Note: the PDK is modified. The flow below ran on ASAP7 with modified .lib files, in which the cells' delays, pin capacitances and power were randomly rescaled. The results are therefore not those of the original ASAP7. The other PDK files (.lef, .gds, wire RC) are unchanged.

**src/rtl/gamepad_pmod_rx_pkg.sv**
```systemverilog
// Purpose: shared constants, pad word type and presence decode for the gamepad PMOD receiver.
// Latency: none. This file holds only types, constants and a combinational helper.
// Backpressure: none.
package gamepad_pkg;

  localparam int FRAME_BITS = 24;
  localparam int PAD_BITS   = 12;

  // Button positions inside a 12-bit pad word, MSB first.
  localparam int BTN_B      = 11;
  localparam int BTN_Y      = 10;
  localparam int BTN_SELECT = 9;
  localparam int BTN_START  = 8;
  localparam int BTN_UP     = 7;
  localparam int BTN_DOWN   = 6;
  localparam int BTN_LEFT   = 5;
  localparam int BTN_RIGHT  = 4;
  localparam int BTN_A      = 3;
  localparam int BTN_X      = 2;
  localparam int BTN_L      = 1;
  localparam int BTN_R      = 0;

  typedef logic [PAD_BITS-1:0] pad_t;

  // A disconnected controller reads back as all buttons pressed.
  localparam pad_t PAD_ABSENT = 12'hFFF;

  typedef struct packed {
    pad_t pad;
    logic present;
  } pad_state_t;

  // An absent controller shows no buttons pressed and clears its present flag.
  function automatic pad_state_t decode_pad(pad_t word);
    pad_state_t s;
    s.present = (word != PAD_ABSENT);
    s.pad     = s.present ? word : '0;
    return s;
  endfunction

endpackage

```
**src/rtl/gamepad_pmod_rx_if.sv**
```systemverilog
// Purpose: bundles the PMOD pin inputs and the decoded pad outputs of the receiver.
// Latency: none. This is wiring only.
// Backpressure: none. Pins are free-running and the outputs are level/pulse signals.
interface gamepad_pmod_rx_if;
  import gamepad_pkg::*;

  logic io_pmod_latch;
  logic io_pmod_clk;
  logic io_pmod_data;
  pad_t io_pad1;
  pad_t io_pad2;
  logic io_pad1_present;
  logic io_pad2_present;
  logic io_frame_valid;
  logic io_frame_error;

  // The master side drives the PMOD pins and observes the decoded pads.
  modport master (
    output io_pmod_latch, io_pmod_clk, io_pmod_data,
    input  io_pad1, io_pad2, io_pad1_present, io_pad2_present,
    input  io_frame_valid, io_frame_error
  );

  // The slave side is the receiver itself.
  modport slave (
    input  io_pmod_latch, io_pmod_clk, io_pmod_data,
    output io_pad1, io_pad2, io_pad1_present, io_pad2_present,
    output io_frame_valid, io_frame_error
  );

endinterface

```
**src/rtl/gamepad_pmod_rx_sync_rise.sv**
```systemverilog
// Purpose: N-stage synchroniser for one asynchronous pin, followed by a registered rising-edge detect.
// Latency: the level and rise outputs appear STAGES+1 cycles after the pin is sampled.
// Backpressure: none. The input is free-running.
module sync_rise #(
  parameter int STAGES = 2
) (
  input  logic clock,
  input  logic reset,
  input  logic din,
  output logic level,
  output logic rise
);

  logic [STAGES-1:0] sync;
  logic              prev;

  // Shift the pin through the synchroniser. The last stage is registered once more,
  // so that the level and the rise pulse line up on the same cycle.
  always_ff @(posedge clock) begin
    if (reset) begin
      sync <= '0;
      prev <= 1'b0;
      rise <= 1'b0;
    end else begin
      sync <= (sync << 1) | STAGES'(din);
      prev <= sync[STAGES-1];
      rise <= sync[STAGES-1] & ~prev;
    end
  end

  assign level = prev;

endmodule

```
**src/rtl/gamepad_pmod_rx.sv**
```systemverilog
// Purpose: deserialises 24-bit Gamepad PMOD frames into registered button state for two controllers.
// Latency: outputs update 4 cycles after the latch pin rises (SYNC_STAGES=2). Valid/error pulses last 1 cycle.
// Backpressure: none. Frames are committed or discarded as they arrive.
module gamepad_pmod_rx
  import gamepad_pkg::*;
#(
  parameter int SYNC_STAGES = 2,
  parameter int FRAME_BITS  = gamepad_pkg::FRAME_BITS
) (
  input  logic clock,
  input  logic reset,
  gamepad_pmod_rx_if.slave bus
);

  localparam int             CNT_W     = 5;
  localparam logic [CNT_W-1:0] CNT_MAX   = '1;
  localparam logic [CNT_W-1:0] FRAME_CNT = CNT_W'(FRAME_BITS);

  logic latch_rise, clk_rise, data_lvl;
  logic latch_lvl_unused, clk_lvl_unused, data_rise_unused;

  logic [FRAME_BITS-1:0] sr;
  logic [CNT_W-1:0]      cnt;
  pad_t                  pad1_q, pad2_q;
  logic                  pad1_present_q, pad2_present_q;
  logic                  valid_q, error_q;
  pad_state_t            pad1_dec, pad2_dec;

  sync_rise #(.STAGES(SYNC_STAGES)) u_latch (
    .clock(clock), .reset(reset), .din(bus.io_pmod_latch),
    .level(latch_lvl_unused), .rise(latch_rise)
  );

  sync_rise #(.STAGES(SYNC_STAGES)) u_clk (
    .clock(clock), .reset(reset), .din(bus.io_pmod_clk),
    .level(clk_lvl_unused), .rise(clk_rise)
  );

  // Data goes through the same pipeline, so it is aligned with the clk edge detect.
  sync_rise #(.STAGES(SYNC_STAGES)) u_data (
    .clock(clock), .reset(reset), .din(bus.io_pmod_data),
    .level(data_lvl), .rise(data_rise_unused)
  );

  // The first bit shifted in ends up in the MSB, so pad2 occupies the upper half.
  assign pad2_dec = decode_pad(sr[2*PAD_BITS-1:PAD_BITS]);
  assign pad1_dec = decode_pad(sr[PAD_BITS-1:0]);

  // Shift on clk edges. On a latch edge, commit or discard the frame. A latch edge
  // wins over a clk edge in the same cycle, so that the frame is judged on the count it has.
  always_ff @(posedge clock) begin
    if (reset) begin
      sr             <= '0;
      cnt            <= '0;
      pad1_q         <= '0;
      pad2_q         <= '0;
      pad1_present_q <= 1'b0;
      pad2_present_q <= 1'b0;
      valid_q        <= 1'b0;
      error_q        <= 1'b0;
    end else begin
      valid_q <= 1'b0;
      error_q <= 1'b0;
      if (latch_rise) begin
        cnt <= '0;
        if (cnt == FRAME_CNT) begin
          pad1_q         <= pad1_dec.pad;
          pad2_q         <= pad2_dec.pad;
          pad1_present_q <= pad1_dec.present;
          pad2_present_q <= pad2_dec.present;
          valid_q        <= 1'b1;
        end else begin
          error_q <= 1'b1;
        end
      end else if (clk_rise) begin
        sr <= {sr[FRAME_BITS-2:0], data_lvl};
        if (cnt != CNT_MAX) cnt <= cnt + CNT_W'(1);
      end
    end
  end

  assign bus.io_pad1         = pad1_q;
  assign bus.io_pad2         = pad2_q;
  assign bus.io_pad1_present = pad1_present_q;
  assign bus.io_pad2_present = pad2_present_q;
  assign bus.io_frame_valid  = valid_q;
  assign bus.io_frame_error  = error_q;

endmodule

```
**src/flat_wrapper.sv**
```systemverilog
// flat-port wrapper written by rule: the top's interface ports become plain ports
module gamepad_pmod_rx_flat import gamepad_pkg::*;
#(
  parameter int SYNC_STAGES = 2,
  parameter int FRAME_BITS  = gamepad_pkg::FRAME_BITS
)
  (clock, reset, bus_io_pmod_latch, bus_io_pmod_clk, bus_io_pmod_data, bus_io_pad1, bus_io_pad2, bus_io_pad1_present, bus_io_pad2_present, bus_io_frame_valid, bus_io_frame_error);
  gamepad_pmod_rx_if bus_i ();
  input  logic clock;
  input  logic reset;
  input wire logic [$bits(bus_i.io_pmod_latch)-1:0] bus_io_pmod_latch;
  input wire logic [$bits(bus_i.io_pmod_clk)-1:0] bus_io_pmod_clk;
  input wire logic [$bits(bus_i.io_pmod_data)-1:0] bus_io_pmod_data;
  output wire logic [$bits(bus_i.io_pad1)-1:0] bus_io_pad1;
  output wire logic [$bits(bus_i.io_pad2)-1:0] bus_io_pad2;
  output wire logic [$bits(bus_i.io_pad1_present)-1:0] bus_io_pad1_present;
  output wire logic [$bits(bus_i.io_pad2_present)-1:0] bus_io_pad2_present;
  output wire logic [$bits(bus_i.io_frame_valid)-1:0] bus_io_frame_valid;
  output wire logic [$bits(bus_i.io_frame_error)-1:0] bus_io_frame_error;
  assign bus_i.io_pmod_latch = bus_io_pmod_latch;
  assign bus_i.io_pmod_clk = bus_io_pmod_clk;
  assign bus_i.io_pmod_data = bus_io_pmod_data;
  assign bus_io_pad1 = bus_i.io_pad1;
  assign bus_io_pad2 = bus_i.io_pad2;
  assign bus_io_pad1_present = bus_i.io_pad1_present;
  assign bus_io_pad2_present = bus_i.io_pad2_present;
  assign bus_io_frame_valid = bus_i.io_frame_valid;
  assign bus_io_frame_error = bus_i.io_frame_error;
  gamepad_pmod_rx #(.SYNC_STAGES(SYNC_STAGES), .FRAME_BITS(FRAME_BITS)) u_core (.clock(clock), .reset(reset), .bus(bus_i));
endmodule
```
**config.mk**
```make
export PLATFORM = asap7
export DESIGN_NAME = gamepad_pmod_rx_flat
export DESIGN_NICKNAME = d
export VERILOG_FILES = /design/src/rtl/gamepad_pmod_rx_pkg.sv /design/src/rtl/gamepad_pmod_rx_if.sv /design/src/rtl/gamepad_pmod_rx_sync_rise.sv /design/src/rtl/gamepad_pmod_rx.sv /design/src/flat_wrapper.sv
export SDC_FILE = /design/constraint.sdc
export NUM_CORES = 1
export LEC_CHECK = 0
export ABC_CLOCK_PERIOD_IN_PS = 320
export BUFFER_PORTS_ARGS = -buffer_cell BUFx2_ASAP7_75t_R
export CAP_MARGIN = 20
export CORE_UTILIZATION = 35
export CORNER = WC
export CTS_CLUSTER_DIAMETER = 15
export DETAILED_ROUTE_END_ITERATION = 10
export PLACE_DENSITY = 0.66
export SYNTH_ARGS = -nofsm -noshare
export SYNTH_HDL_FRONTEND = slang
export SYNTH_SLANG_ARGS = --single-unit
export WC_NLDM_LIB_FILES = /design/modified/asap7sc7p5t_AO_RVT_SS_nldm_211120.lib /design/modified/asap7sc7p5t_INVBUF_RVT_SS_nldm_220122.lib /design/modified/asap7sc7p5t_OA_RVT_SS_nldm_211120.lib /design/modified/asap7sc7p5t_SIMPLE_RVT_SS_nldm_211120.lib /design/modified/asap7sc7p5t_SEQ_RVT_SS_nldm_220123.lib
```
**constraint.sdc**
```tcl
# times in ps, capacitances in fF
create_clock -name clock -period 320 [get_ports clock]
set_input_delay 48 -clock clock [delete_from_list [all_inputs] [get_ports clock]]
set_output_delay 48 -clock clock [all_outputs]
set_load 0.5 [all_outputs]
```
**asap7_excerpts/config.mk**
```make
# Excerpt of asap7/config.mk
# The design's config.mk overrides what is set with ?=.
export DONT_USE_CELLS          = *x1p*_ASAP7* *xp*_ASAP7*
export DONT_USE_CELLS          += SDF* ICG*
export MIN_ROUTING_LAYER       ?= M2
export MIN_CLK_ROUTING_LAYER   ?= M4
export MAX_ROUTING_LAYER       ?= M7
```
**asap7_excerpts/tech.lef**
```lef
# Excerpt of asap7/lef/asap7_tech_1x_201209.lef
LAYER M2
  TYPE ROUTING ;
  DIRECTION HORIZONTAL ;
  WIDTH 0.018 ;
  PITCH 0.045 0.036 ;
END M2
LAYER M3
  TYPE ROUTING ;
  DIRECTION VERTICAL ;
  PITCH 0.036 ;
  WIDTH 0.018 ;
END M3
LAYER M4
  TYPE ROUTING ;
  DIRECTION HORIZONTAL ;
  PITCH 0.048 ;
  WIDTH 0.024 ;
END M4
LAYER M5
  TYPE ROUTING ;
  DIRECTION VERTICAL ;
  PITCH 0.048 ;
  WIDTH 0.024 ;
END M5
LAYER M6
  TYPE ROUTING ;
  DIRECTION HORIZONTAL ;
  PITCH 0.064 ;
  WIDTH 0.032 ;
END M6
LAYER M7
  TYPE ROUTING ;
  DIRECTION VERTICAL ;
  PITCH 0.064 ;
  WIDTH 0.032 ;
  TYPE ROUTING ;
  DIRECTION VERTICAL ;
END M7
# Excerpt of asap7/lef/asap7sc7p5t_28_R_1x_220121a.lef
SITE asap7sc7p5t
  CLASS CORE ;
  SIZE 0.054 BY 0.270 ;
END asap7sc7p5t
```
**asap7_excerpts/setRC.tcl**
```tcl
# Excerpt of asap7/setRC.tcl
# kohm/um and fF/um, for estimates until the routed wires are extracted.
set_layer_rc -layer M2 -resistance 4.62311E-02 -capacitance 1.84542E-01
set_layer_rc -layer M3 -resistance 3.63251E-02 -capacitance 1.53955E-01
set_layer_rc -layer M4 -resistance 2.03083E-02 -capacitance 1.89434E-01
set_layer_rc -layer M5 -resistance 1.93005E-02 -capacitance 1.71593E-01
set_layer_rc -layer M6 -resistance 1.18619E-02 -capacitance 1.76146E-01
set_layer_rc -layer M7 -resistance 1.25311E-02 -capacitance 1.47030E-01
set_wire_rc -signal -resistance 3.23151E-02 -capacitance 1.73323E-01
set_wire_rc -clock -resistance 5.13971E-02 -capacitance 1.44549E-01
```
**asap7_excerpts/modified/cells.lib**
```liberty
/* modified .lib (not the original values) */
/* Excerpt of the modified library that the flow read. Cells: for some kinds of gate, the type with
   the most total area after synthesis. Some cells of the worst setup path after layout are
   included. Delay tables are given for some arcs of that path, cut to the rows and columns near its
   slews and loads. Of an arc's conditions, only those that set its delay on the path are kept. The
   other tables are samples, cut to their first index points. All files have the units and
   conditions of the first. Everything else is left out. */
/* /design/modified/asap7sc7p5t_AO_RVT_SS_nldm_211120.lib (modified) */
library (asap7sc7p5t_AO_RVT_SS_nldm_211120) {
  delay_model : table_lookup;
  capacitive_load_unit (1,ff);
  leakage_power_unit : "1pW";
  time_unit : "1ps";
  voltage_unit : "1V";
  nom_voltage : 0.63;
  lu_table_template (delay_template_7x7_x1) {
    variable_1 : input_net_transition;
    variable_2 : total_output_net_capacitance;
  }
  cell (AO32x1_ASAP7_75t_R) {
    area : 0.11664;
    leakage_power () {
      value : 1362.26;
    }
    pin (Y) {
      direction : output;
      function : "(A1 * A2 * A3) + (B1 * B2)";
      max_capacitance : 46.08;
      timing () {
        related_pin : "B1";
        timing_sense : positive_unate;
        timing_type : combinational;
        when : "(A1 * A2 * !A3 * B2)";
        cell_rise (delay_template_7x7_x1) {
          index_1 ("40, 80, 160");
          index_2 ("0.72, 1.44");
          values ( \
            "26.9098, 30.6354", \
            "33.2668, 37.1445", \
            "42.1233, 46.2221" \
          );
        }
      }
    }
    pin (A1) {
      direction : input;
      capacitance : 0.354903;
    }
    pin (A2) {
      direction : input;
      capacitance : 0.290969;
    }
    pin (A3) {
      direction : input;
      capacitance : 0.327677;
    }
    pin (B1) {
      direction : input;
      capacitance : 0.315698;
    }
    pin (B2) {
      direction : input;
      capacitance : 0.283551;
    }
  }
}
/* /design/modified/asap7sc7p5t_INVBUF_RVT_SS_nldm_220122.lib (modified) */
library (asap7sc7p5t_INVBUF_RVT_SS_nldm_211120) {
  lu_table_template (delay_template_7x7_x1) {
    variable_1 : input_net_transition;
    variable_2 : total_output_net_capacitance;
  }
  power_lut_template (power_template_7x7_x1) {
    variable_1 : input_transition_time;
    variable_2 : total_output_net_capacitance;
  }
  cell (BUFx6f_ASAP7_75t_R) {
    area : 0.1458;
    leakage_power () {
      value : 5714.29;
    }
    pin (Y) {
      direction : output;
      function : "A";
      max_capacitance : 184.32;
      timing () {
        related_pin : "A";
        timing_sense : positive_unate;
        timing_type : combinational;
        cell_rise (delay_template_7x7_x1) {
          index_1 ("5, 10, 20");
          index_2 ("2.88, 5.76, 11.52");
          values ( \
            "16.6321, 19.7003, 25.1439", \
            "18.1727, 21.293, 26.6912", \
            "21.1331, 24.1757, 29.5732" \
          );
        }
      }
      internal_power () {
        related_pin : "A";
        rise_power (power_template_7x7_x1) {
          index_1 ("5, 10, 20");
          index_2 ("2.88, 5.76, 11.52");
          values ( \
            "0.468154, 0.488078, 0.506704", \
            "0.462672, 0.482193, 0.501058", \
            "0.449258, 0.465417, 0.475469" \
          );
        }
      }
    }
    pin (A) {
      direction : input;
      capacitance : 0.962546;
    }
  }
  cell (INVx1_ASAP7_75t_R) {
    area : 0.04374;
    leakage_power () {
      value : 919.305;
    }
    pin (Y) {
      direction : output;
      function : "!A";
      max_capacitance : 46.08;
      timing () {
        related_pin : "A";
        timing_sense : negative_unate;
        timing_type : combinational;
        cell_rise (delay_template_7x7_x1) {
          index_1 ("5, 10");
          index_2 ("0.72, 1.44, 2.88");
          values ( \
            "11.1284, 16.3781, 26.7441", \
            "13.1102, 18.3961, 28.774" \
          );
        }
      }
    }
    pin (A) {
      direction : input;
      capacitance : 0.480376;
    }
  }
}
/* /design/modified/asap7sc7p5t_OA_RVT_SS_nldm_211120.lib (modified) */
library (asap7sc7p5t_OA_RVT_SS_nldm_211120) {
  lu_table_template (delay_template_7x7_x1) {
    variable_1 : input_net_transition;
    variable_2 : total_output_net_capacitance;
  }
  power_lut_template (power_template_7x7_x1) {
    variable_1 : input_transition_time;
    variable_2 : total_output_net_capacitance;
  }
  cell (OA211x2_ASAP7_75t_R) {
    area : 0.11664;
    leakage_power () {
      value : 2805.9;
    }
    pin (Y) {
      direction : output;
      function : "(A1 * B * C) + (A2 * B * C)";
      max_capacitance : 92.16;
      internal_power () {
        related_pin : "C";
        when : "(!A1 * A2 * B)";
        rise_power (power_template_7x7_x1) {
          index_1 ("5, 10, 20");
          index_2 ("1.44, 2.88");
          values ( \
            "0.250915, 0.25749", \
            "0.249735, 0.25633", \
            "0.247658, 0.254776" \
          );
        }
      }
    }
    pin (A1) {
      direction : input;
      capacitance : 0.457043;
    }
    pin (A2) {
      direction : input;
      capacitance : 0.486217;
    }
    pin (B) {
      direction : input;
      capacitance : 0.368591;
    }
    pin (C) {
      direction : input;
      capacitance : 0.378908;
    }
  }
  cell (OA31x2_ASAP7_75t_R) {
    area : 0.2187;
    pin (Y) {
      direction : output;
      function : "(A1 * B1) + (A2 * B1) + (A3 * B1)";
      max_capacitance : 92.16;
      timing () {
        related_pin : "A3";
        timing_sense : positive_unate;
        timing_type : combinational;
        cell_rise (delay_template_7x7_x1) {
          index_1 ("20, 40, 80");
          index_2 ("5.76, 11.52, 23.04");
          values ( \
            "45.8472, 61.1714, 90.9272", \
            "51.0915, 66.4281, 96.1984", \
            "60.4045, 75.741, 105.546" \
          );
        }
      }
    }
    pin (A1) {
      direction : input;
      capacitance : 0.829362;
    }
    pin (A2) {
      direction : input;
      capacitance : 0.833663;
    }
    pin (A3) {
      direction : input;
      capacitance : 1.01413;
    }
    pin (B1) {
      direction : input;
      capacitance : 0.47082;
    }
  }
}
/* /design/modified/asap7sc7p5t_SIMPLE_RVT_SS_nldm_211120.lib (modified) */
library (asap7sc7p5t_SIMPLE_RVT_SS_nldm_211120) {
  lu_table_template (delay_template_7x7_x1) {
    variable_1 : input_net_transition;
    variable_2 : total_output_net_capacitance;
  }
  cell (AND2x2_ASAP7_75t_R) {
    area : 0.08748;
    leakage_power () {
      value : 1468;
    }
    pin (Y) {
      direction : output;
      function : "(A * B)";
      max_capacitance : 92.16;
      timing () {
        related_pin : "A";
        timing_sense : positive_unate;
        timing_type : combinational;
        cell_rise (delay_template_7x7_x1) {
          index_1 ("5, 10, 20");
          index_2 ("1.44, 2.88");
          values ( \
            "21.2487, 25.5093", \
            "22.3195, 26.578", \
            "24.2866, 28.5318" \
          );
        }
      }
    }
    pin (A) {
      direction : input;
      capacitance : 0.366947;
    }
    pin (B) {
      direction : input;
      capacitance : 0.402118;
    }
  }
  cell (NAND2x1_ASAP7_75t_R) {
    area : 0.08748;
    leakage_power () {
      value : 754.726;
    }
    pin (Y) {
      direction : output;
      function : "(!A) + (!B)";
      max_capacitance : 46.08;
    }
    pin (A) {
      direction : input;
      capacitance : 0.897152;
    }
    pin (B) {
      direction : input;
      capacitance : 0.896711;
    }
  }
  cell (NAND3x1_ASAP7_75t_R) {
    area : 0.16038;
    pin (Y) {
      direction : output;
      function : "(!A) + (!B) + (!C)";
      max_capacitance : 46.08;
      timing () {
        related_pin : "C";
        timing_sense : negative_unate;
        timing_type : combinational;
        cell_rise (delay_template_7x7_x1) {
          index_1 ("40, 80");
          index_2 ("2.88, 5.76, 11.52");
          values ( \
            "29.5423, 41.0955, 64.0882", \
            "38.9074, 50.5901, 73.6858" \
          );
        }
      }
    }
    pin (A) {
      direction : input;
      capacitance : 1.16914;
    }
    pin (B) {
      direction : input;
      capacitance : 1.13598;
    }
    pin (C) {
      direction : input;
      capacitance : 1.0857;
    }
  }
  cell (NOR2x1_ASAP7_75t_R) {
    area : 0.08748;
    leakage_power () {
      value : 1920.59;
    }
    pin (Y) {
      direction : output;
      function : "(!A * !B)";
      max_capacitance : 46.08;
      timing () {
        related_pin : "A";
        timing_sense : negative_unate;
        timing_type : combinational;
        cell_rise (delay_template_7x7_x1) {
          index_1 ("5, 10");
          index_2 ("0.72, 1.44, 2.88");
          values ( \
            "9.76129, 13.0164, 19.4554", \
            "10.9038, 14.183, 20.6485" \
          );
        }
      }
    }
    pin (A) {
      direction : input;
      capacitance : 0.968411;
    }
    pin (B) {
      direction : input;
      capacitance : 0.984324;
    }
  }
  cell (OR4x1_ASAP7_75t_R) {
    area : 0.10206;
    leakage_power () {
      value : 1198.22;
    }
    pin (Y) {
      direction : output;
      function : "(A) + (B) + (C) + (D)";
      max_capacitance : 46.08;
      timing () {
        related_pin : "A";
        timing_sense : positive_unate;
        timing_type : combinational;
        cell_rise (delay_template_7x7_x1) {
          index_1 ("5, 10");
          index_2 ("0.72, 1.44, 2.88");
          values ( \
            "11.5999, 14.5363, 20.1618", \
            "12.7276, 15.6645, 21.3206" \
          );
        }
      }
    }
    pin (A) {
      direction : input;
      capacitance : 0.626006;
    }
    pin (B) {
      direction : input;
      capacitance : 0.576164;
    }
    pin (C) {
      direction : input;
      capacitance : 0.571614;
    }
    pin (D) {
      direction : input;
      capacitance : 0.593189;
    }
  }
}
/* /design/modified/asap7sc7p5t_SEQ_RVT_SS_nldm_220123.lib (modified) */
library (asap7sc7p5t_SEQ_RVT_SS_nldm_220123) {
  lu_table_template (delay_template_7x7) {
    variable_1 : input_net_transition;
    variable_2 : total_output_net_capacitance;
  }
  power_lut_template (passive_power_template_7x1) {
    variable_1 : input_transition_time;
  }
  cell (DFFHQNx1_ASAP7_75t_R) {
    area : 0.2916;
    leakage_power () {
      value : 2550.07;
    }
    pin (QN) {
      direction : output;
      function : "IQN";
      max_capacitance : 46.08;
      timing () {
        related_pin : "CLK";
        timing_sense : non_unate;
        timing_type : rising_edge;
        cell_fall (delay_template_7x7) {
          index_1 ("20, 40");
          index_2 ("1.44, 2.88, 5.76, 11.52");
          values ( \
            "64.4895, 74.6931, 89.5541, 113.843", \
            "69.8151, 80.021, 94.8847, 119.217" \
          );
        }
      }
    }
    pin (CLK) {
      direction : input;
      capacitance : 0.339445;
      internal_power () {
        when : "(!D * !QN)";
        fall_power (passive_power_template_7x1) {
          index_1 ("5, 10");
          values ( \
            "0.658901, 0.655831" \
          );
        }
      }
    }
    pin (D) {
      direction : input;
      capacitance : 0.398792;
    }
    ff (IQN,IQNN) {
      clocked_on : "CLK";
      next_state : "!D";
    }
  }
}
```
The following results are with the modified .lib, not the original.
Word-level counts from Yosys, hierarchy flattened
Index checks and enable logic that the tools add are counted.
- latch bits: 0
- output and inout bits: 28
- ROM bits: 0
- memories kept: 0
- input bits: 5
- word-level logic and storage cells: 38
- bits in registers: 68
- bits in writable memories: 0
- add/sub/neg operators: 1
- $lt $le $gt $ge: 0
- multiply operators: 0
- eq/ne operators: 4
- shift operators: 0
- bitwise operators: 8
- muxes and demuxes: 4
- div/mod/pow operators: 0
- reduce and logical (&&, ||, !) cells: 5
- operator list (kind ; number):
    $mux W12 ; 2
    $ne A12 B12 Y1 const B ; 2
    $or A2 B1 Y2 ; 3
    $reduce_and A2 Y1 ; 3
    $add A5 B1 Y5 const B ; 1
    $eq A5 B5 Y1 const B ; 1
    $ne A5 B5 Y1 const B ; 1
    $reduce_or A2 Y1 ; 2
    $not A1 Y1 ; 3
    $and A1 B1 Y1 ; 2
    $mux W1 ; 2

Depth between registers and ports, before layout
- depth after elaboration: 2
- depth in mapped cells: 6

Modules after synthesis
From an unflattened synthesis, not the netlist that was laid out.
- cell total of the unflattened synthesis: 335
- area, all modules: 45.081 µm²
- modules (own cells, without submodules) (module ; area each (µm²) ; cells an instance ; times used):
    gamepad_pmod_rx ; 39.614 ; 302 ; 1
    sync_rise ; 1.822 ; 11 ; 3

Worst setup path before layout
Ideal clock, no wire load.
- kind: reg2reg
- start point: register u_core.cnt[0]
- end point: register u_core.pad1_q[10], in the netlist u_core.bus.io_pad1[10]
- arrival time: 219.2 ps
- path buffers: 2
- setup slack: 80.2 ps
- library setup time: 20.6 ps
- data required time: 299.4 ps
- cell stages (with the launch flop): 6
- cell sequence: DFFHQNx1 NAND3x1 OA31x2 BUFx6f AO32x1 BUFx6f
- longest elaborated chain between the ends: 2
- ends and longest elaborated chain (item ; RTL line ; RTL):
    start, declared ; gamepad_pmod_rx.sv:23 ; logic [CNT_W-1:0] cnt;
    start signal, assigned ; gamepad_pmod_rx.sv:77 ; if (cnt != CNT_MAX) cnt <= cnt + CNT_W'(1);
    $eq A5 B5 Y1 ; gamepad_pmod_rx.sv:66 ; if (cnt == FRAME_CNT) begin
    $reduce_and A2 Y1 (no source line) ; n/a ;
    end signal, assigned ; gamepad_pmod_rx.sv:67 ; pad1_q <= pad1_dec.pad;
    end, declared ; gamepad_pmod_rx.sv:24 ; pad_t pad1_q, pad2_q;
Every way passes these cells.
A chain may end at the register's enable or synchronous reset.

Final worst setup path
- start point: register u_core.cnt[1]
- end point: register u_core.pad1_q[0], in the netlist u_core.bus.io_pad1[0]
Same word-level chain as after synthesis.

Cells and area after synthesis, for the excerpt's cell types
- instances and area (cell type ; number ; area of all instances (µm²)):
    DFFHQNx1 ; 68 ; 19.829
    BUFx6f ; 23 ; 3.353
    OA211x2 ; 28 ; 3.266
    AO32x1 ; 23 ; 2.683
    INVx1 ; 58 ; 2.537
    OR4x1 ; 9 ; 0.919
    NOR2x1 ; 10 ; 0.875
    AND2x2 ; 6 ; 0.525
    OA31x2 ; 2 ; 0.437
    NAND2x1 ; 4 ; 0.350
    NAND3x1 ; 1 ; 0.160
    types not in the excerpt (14) ; 86 ; 7.684
    all cells ; 318 ; 42.617

Slew, load and delay along the final worst setup path
Extracted parasitics: loads include the wires, and delays are computed at the effective capacitance, not at the whole load.
- kind: reg2reg
- clock arrival at the launching flip-flop: 67.4 ps
- arc by arc (cell type ; pins ; transitions ; input wire delay (ps) ; input slew (ps) ; fanout ; load (fF) ; arc delay (ps)):
    DFFHQNx1 ; CLK -> QN ; rise -> fall ; 0.0 ; 23.4 ; 5 ; 3.88 ; 80.5
    NAND3x1 ; C -> Y ; fall -> rise ; 0.6 ; 51.9 ; 4 ; 4.75 ; 39.7
    OA31x2 ; A3 -> Y ; rise -> rise ; 0.5 ; 56.3 ; 25 ; 12.04 ; 70.0
    AO32x1 ; B1 -> Y ; rise -> rise ; 4.7 ; 80.5 ; 1 ; 0.53 ; 32.3
- arrival time: 295.6 ps
- data required time: 373.8 ps
- setup slack: 78.1 ps

The following results are with the modified .lib, not the original.
==> results.toml <==
[outcome]
status = "complete, no violations"

[timing]
max_slew_margin_pct = 54.0
fin_crit_sh_pct = 75.6
clock-skew-final_ps = 3.85
slew_violations = 0
finalSetupTns_ps = 0
setup_violations = 0
hold_viol = 0
max_freq_mhz = 4130
layout_min_cycle_time_ps = 242
rsz0062_at_grt = "false"
tightest_slew_ps = 147

[logic_synthesis]
ys_seq_area_share_pct = 46.5
synth.distinct_cells = 25
syn-cell-area_um2 = 42.6
synth_seq_cells = 68
syn_nets = 323
ys_warn_count = 1
synth.avg_cell_area_um2 = 0.134
syn_inst = 318

[worst_setup_path]
worst_setup_path_start_kind = "flop"
cp_slowest_cell = "DFFHQNx1"
crit_start = "u_core.cnt[1]"
arrival_ps = 296
critical_path_class = "flop to flop"
cp_max_fo = 25
crit_path_max_incr_delay_ps = 80
critPathCaptureType = "flop"
cp-endpoint = "u_core.bus.io_pad1[0]"
reg2reg_depth = 3
rrSetupSlack_ps = 78
rr_startpoint = "u_core.cnt[1]"
r2r-end = "u_core.bus.io_pad1[0]"
crit_required_ps = 374
path_cells = "NAND3x1 > OA31x2 > AO32x1"

[detailed_routing]
dr.pass1.iters = 4
route.detailed.drc = 0
drt_first_iter_violations = 59
ant_nets = 0
wl_per_cell_um = 1.57
routed_via_density = 6.09
drt_wl_total_um = 598
dr_total_vias = 2327

[clocking]
insertion_delay_ps = 68
root_buffer = "BUFx4"
clk_pin_slew_ps = 23
cts_tree = "done"
cts_buffers = 9
cts_resized = 0
clock_sinks = 68
htreeDepth = 3
cts_buffer_depth = 2

[layout]
antenna_cells = 0
final_core_util_pct = 35.9
ff_latch_area_um2 = 19.8
fill_cells = 538
synthToLayoutAreaGrowth_pct = -0.204
multi_input_area_um2 = 12.8
finalInstanceArea_um2 = 42.5
nets = 302
drive_gt1_share_pct = 32.1
fin_cells = 382

[global_route]
grt_overflow = 0
grt_first_pass_wirelength_um = 979
grt_start_max_net_pins = 30
grt_pass1_vias = 2154
grt_usage_pct = 4.54

[die]
coreArea_um2 = 118
dieArea_um2 = 170
die_h_um = 13.0
die_w_um = 13.0
num_rows = 40
initial_core_util_pct = 36.0
num_io_pins = 33

[power_and_ir_drop]
p_leak_nw = 521
peakVddDrop_uv = 3020
p_per_area_nw_per_um2 = 11300

[placed_design]
placedInstanceArea_um2 = 40.3
gp_congestion = 0.512
dp_hpwl_um = 413
port_buffers = 32
numPlacedInstances = 363

[flow_run]
max-cap-violations = 0

[min_path]
min_path_type = "input pin to flop"
## cell families (layout without fill, tap and decap cells)
group,count (synthesis),after routing,share of synthesized area [%]
AOI/OAI and AO/OA,82,82,21.5
buffers and inverters,131,115,23.5
DFF,68,68,46.5
and+or+nand+nor,37,37,8.42
## how the worst min path moves through the flow
stage / from / cells after the start / end
floorplan: u_core.u_clk.sync[0] / 1 / u_core.u_clk.sync[1]
global placement: u_core.u_data.sync[1] / 1 / u_core.u_data.level
detailed placement: u_core.u_clk.sync[0] / 1 / u_core.u_clk.sync[1]
CTS: bus_io_pmod_data / 2 / u_core.u_data.sync[0]
global route: reset / 2 / u_core.u_data.sync[1]
finish: reset / 2 / u_core.u_latch.sync[1]
## cell type report
cell class / instances / share of cell area (%)
clock buffers: 12 / 4.08
clock inverters: 4 / 0.720
inverters: 60 / 6.27
multi-input cells: 119 / 30.0
flip-flops and latches: 68 / 46.6
well taps: 80 / 5.49
repair buffers: 39 / 6.82
## power breakdown
group / internal (W) / switching, W
registers: 0.000296 / 0.00000196
logic: 0.0000121 / 0.00000747
clock network: 0.000106 / 0.0000580
## cell usage after synthesis
| cell | number | area [µm²] |
|---|---|---|
| AND2x2 | 6 | 0.525 |
| INVx1 | 58 | 2.54 |
| NOR2x1 | 10 | 0.875 |
| BUFx12f | 1 | 0.262 |
| AO32x1 | 23 | 2.68 |
| OR2x6 | 1 | 0.175 |
| BUFx4f | 1 | 0.117 |
| OA211x2 | 28 | 3.27 |
| AND3x1 | 1 | 0.0875 |
| AO22x1 | 2 | 0.262 |
| BUFx6f | 23 | 3.35 |
| INVx3 | 1 | 0.0729 |
| OA21x2 | 1 | 0.102 |
| INVx2 | 1 | 0.0583 |
| AO31x2 | 1 | 0.233 |
| OA31x2 | 2 | 0.437 |
| DFFHQNx1 | 68 | 19.8 |
| BUFx3 | 19 | 1.66 |
| AO21x1 | 25 | 2.19 |
| NOR2x2 | 1 | 0.146 |
| OR3x1 | 4 | 0.350 |
| NAND2x1 | 4 | 0.350 |
| NAND3x1 | 1 | 0.160 |
| OR4x1 | 9 | 0.919 |
| BUFx2 | 27 | 1.97 |
## per-stage QoR
| stage | setup slack [ps] | hold WS, ps | total power [W] |
|---|---|---|---|
| after global routing | 68.9 | 6.54 | 0.000491 |
| final | 78.1 | 8.38 | 0.000482 |
| after CTS | 78.1 | 0.589 | 0.000484 |
| after detailed placement | 71.8 | 53.2 | 0.000328 |
| after floorplan | 80.2 | 51.5 | 0.000331 |
| after global placement | 76.8 | 53.2 | 0.000327 |
## registers in the layout (all words and copies together), names as in the netlist, 2 cells and up
signal	cells
u_core.bus.io_pad1	12
u_core.u_data.sync	2
u_core.sr	24
u_core.bus.io_pad2	12
u_core.cnt	5
u_core.u_latch.sync	2
u_core.u_clk.sync	2
## what timing repair did
action	CTS	global route
endpoints found under the hold margin	0	3
hold buffers	0	3
setup buffers	0	0
## per-layer routing
metal	wire [µm]	share of wire, %	GRT usage [%]	up-vias
M1	-	-	-	969
M2	252	42	10.0	1240
M3	279	47	8.53	95
M4	47	7.9	2.19	23
M5	19	3.2	1.60	0
M6	0	0	0	0
M7	0	0	0	-
## cells in the final DEF (no fill, tap or decap)
cell and instances:
BUFx8 1, AO31x2 1, DFFHQNx1 68, OA31x2 2, BUFx4 9, AO22x1 2
BUFx24 1, OA211x2 28, AO32x1 23, OR3x1 4, OR4x1 9, BUFx3 4
INVx1 58, BUFx10 1, NAND2x1 4, AND2x2 6, NOR2x2 1, INVx2 1
OR2x6 1, INVx4 1, BUFx2 35, INVx3 4, AO21x1 25, AND3x1 1
OA21x2 1, NAND3x1 1, NOR2x1 10
## critical path, delay by kind of cell (launching register included)
kind,cells,cell delay (ps)
compound gates,2,102
flops,1,80
simple gates,1,40
Note: power is estimated with default switching activity, not from simulation.
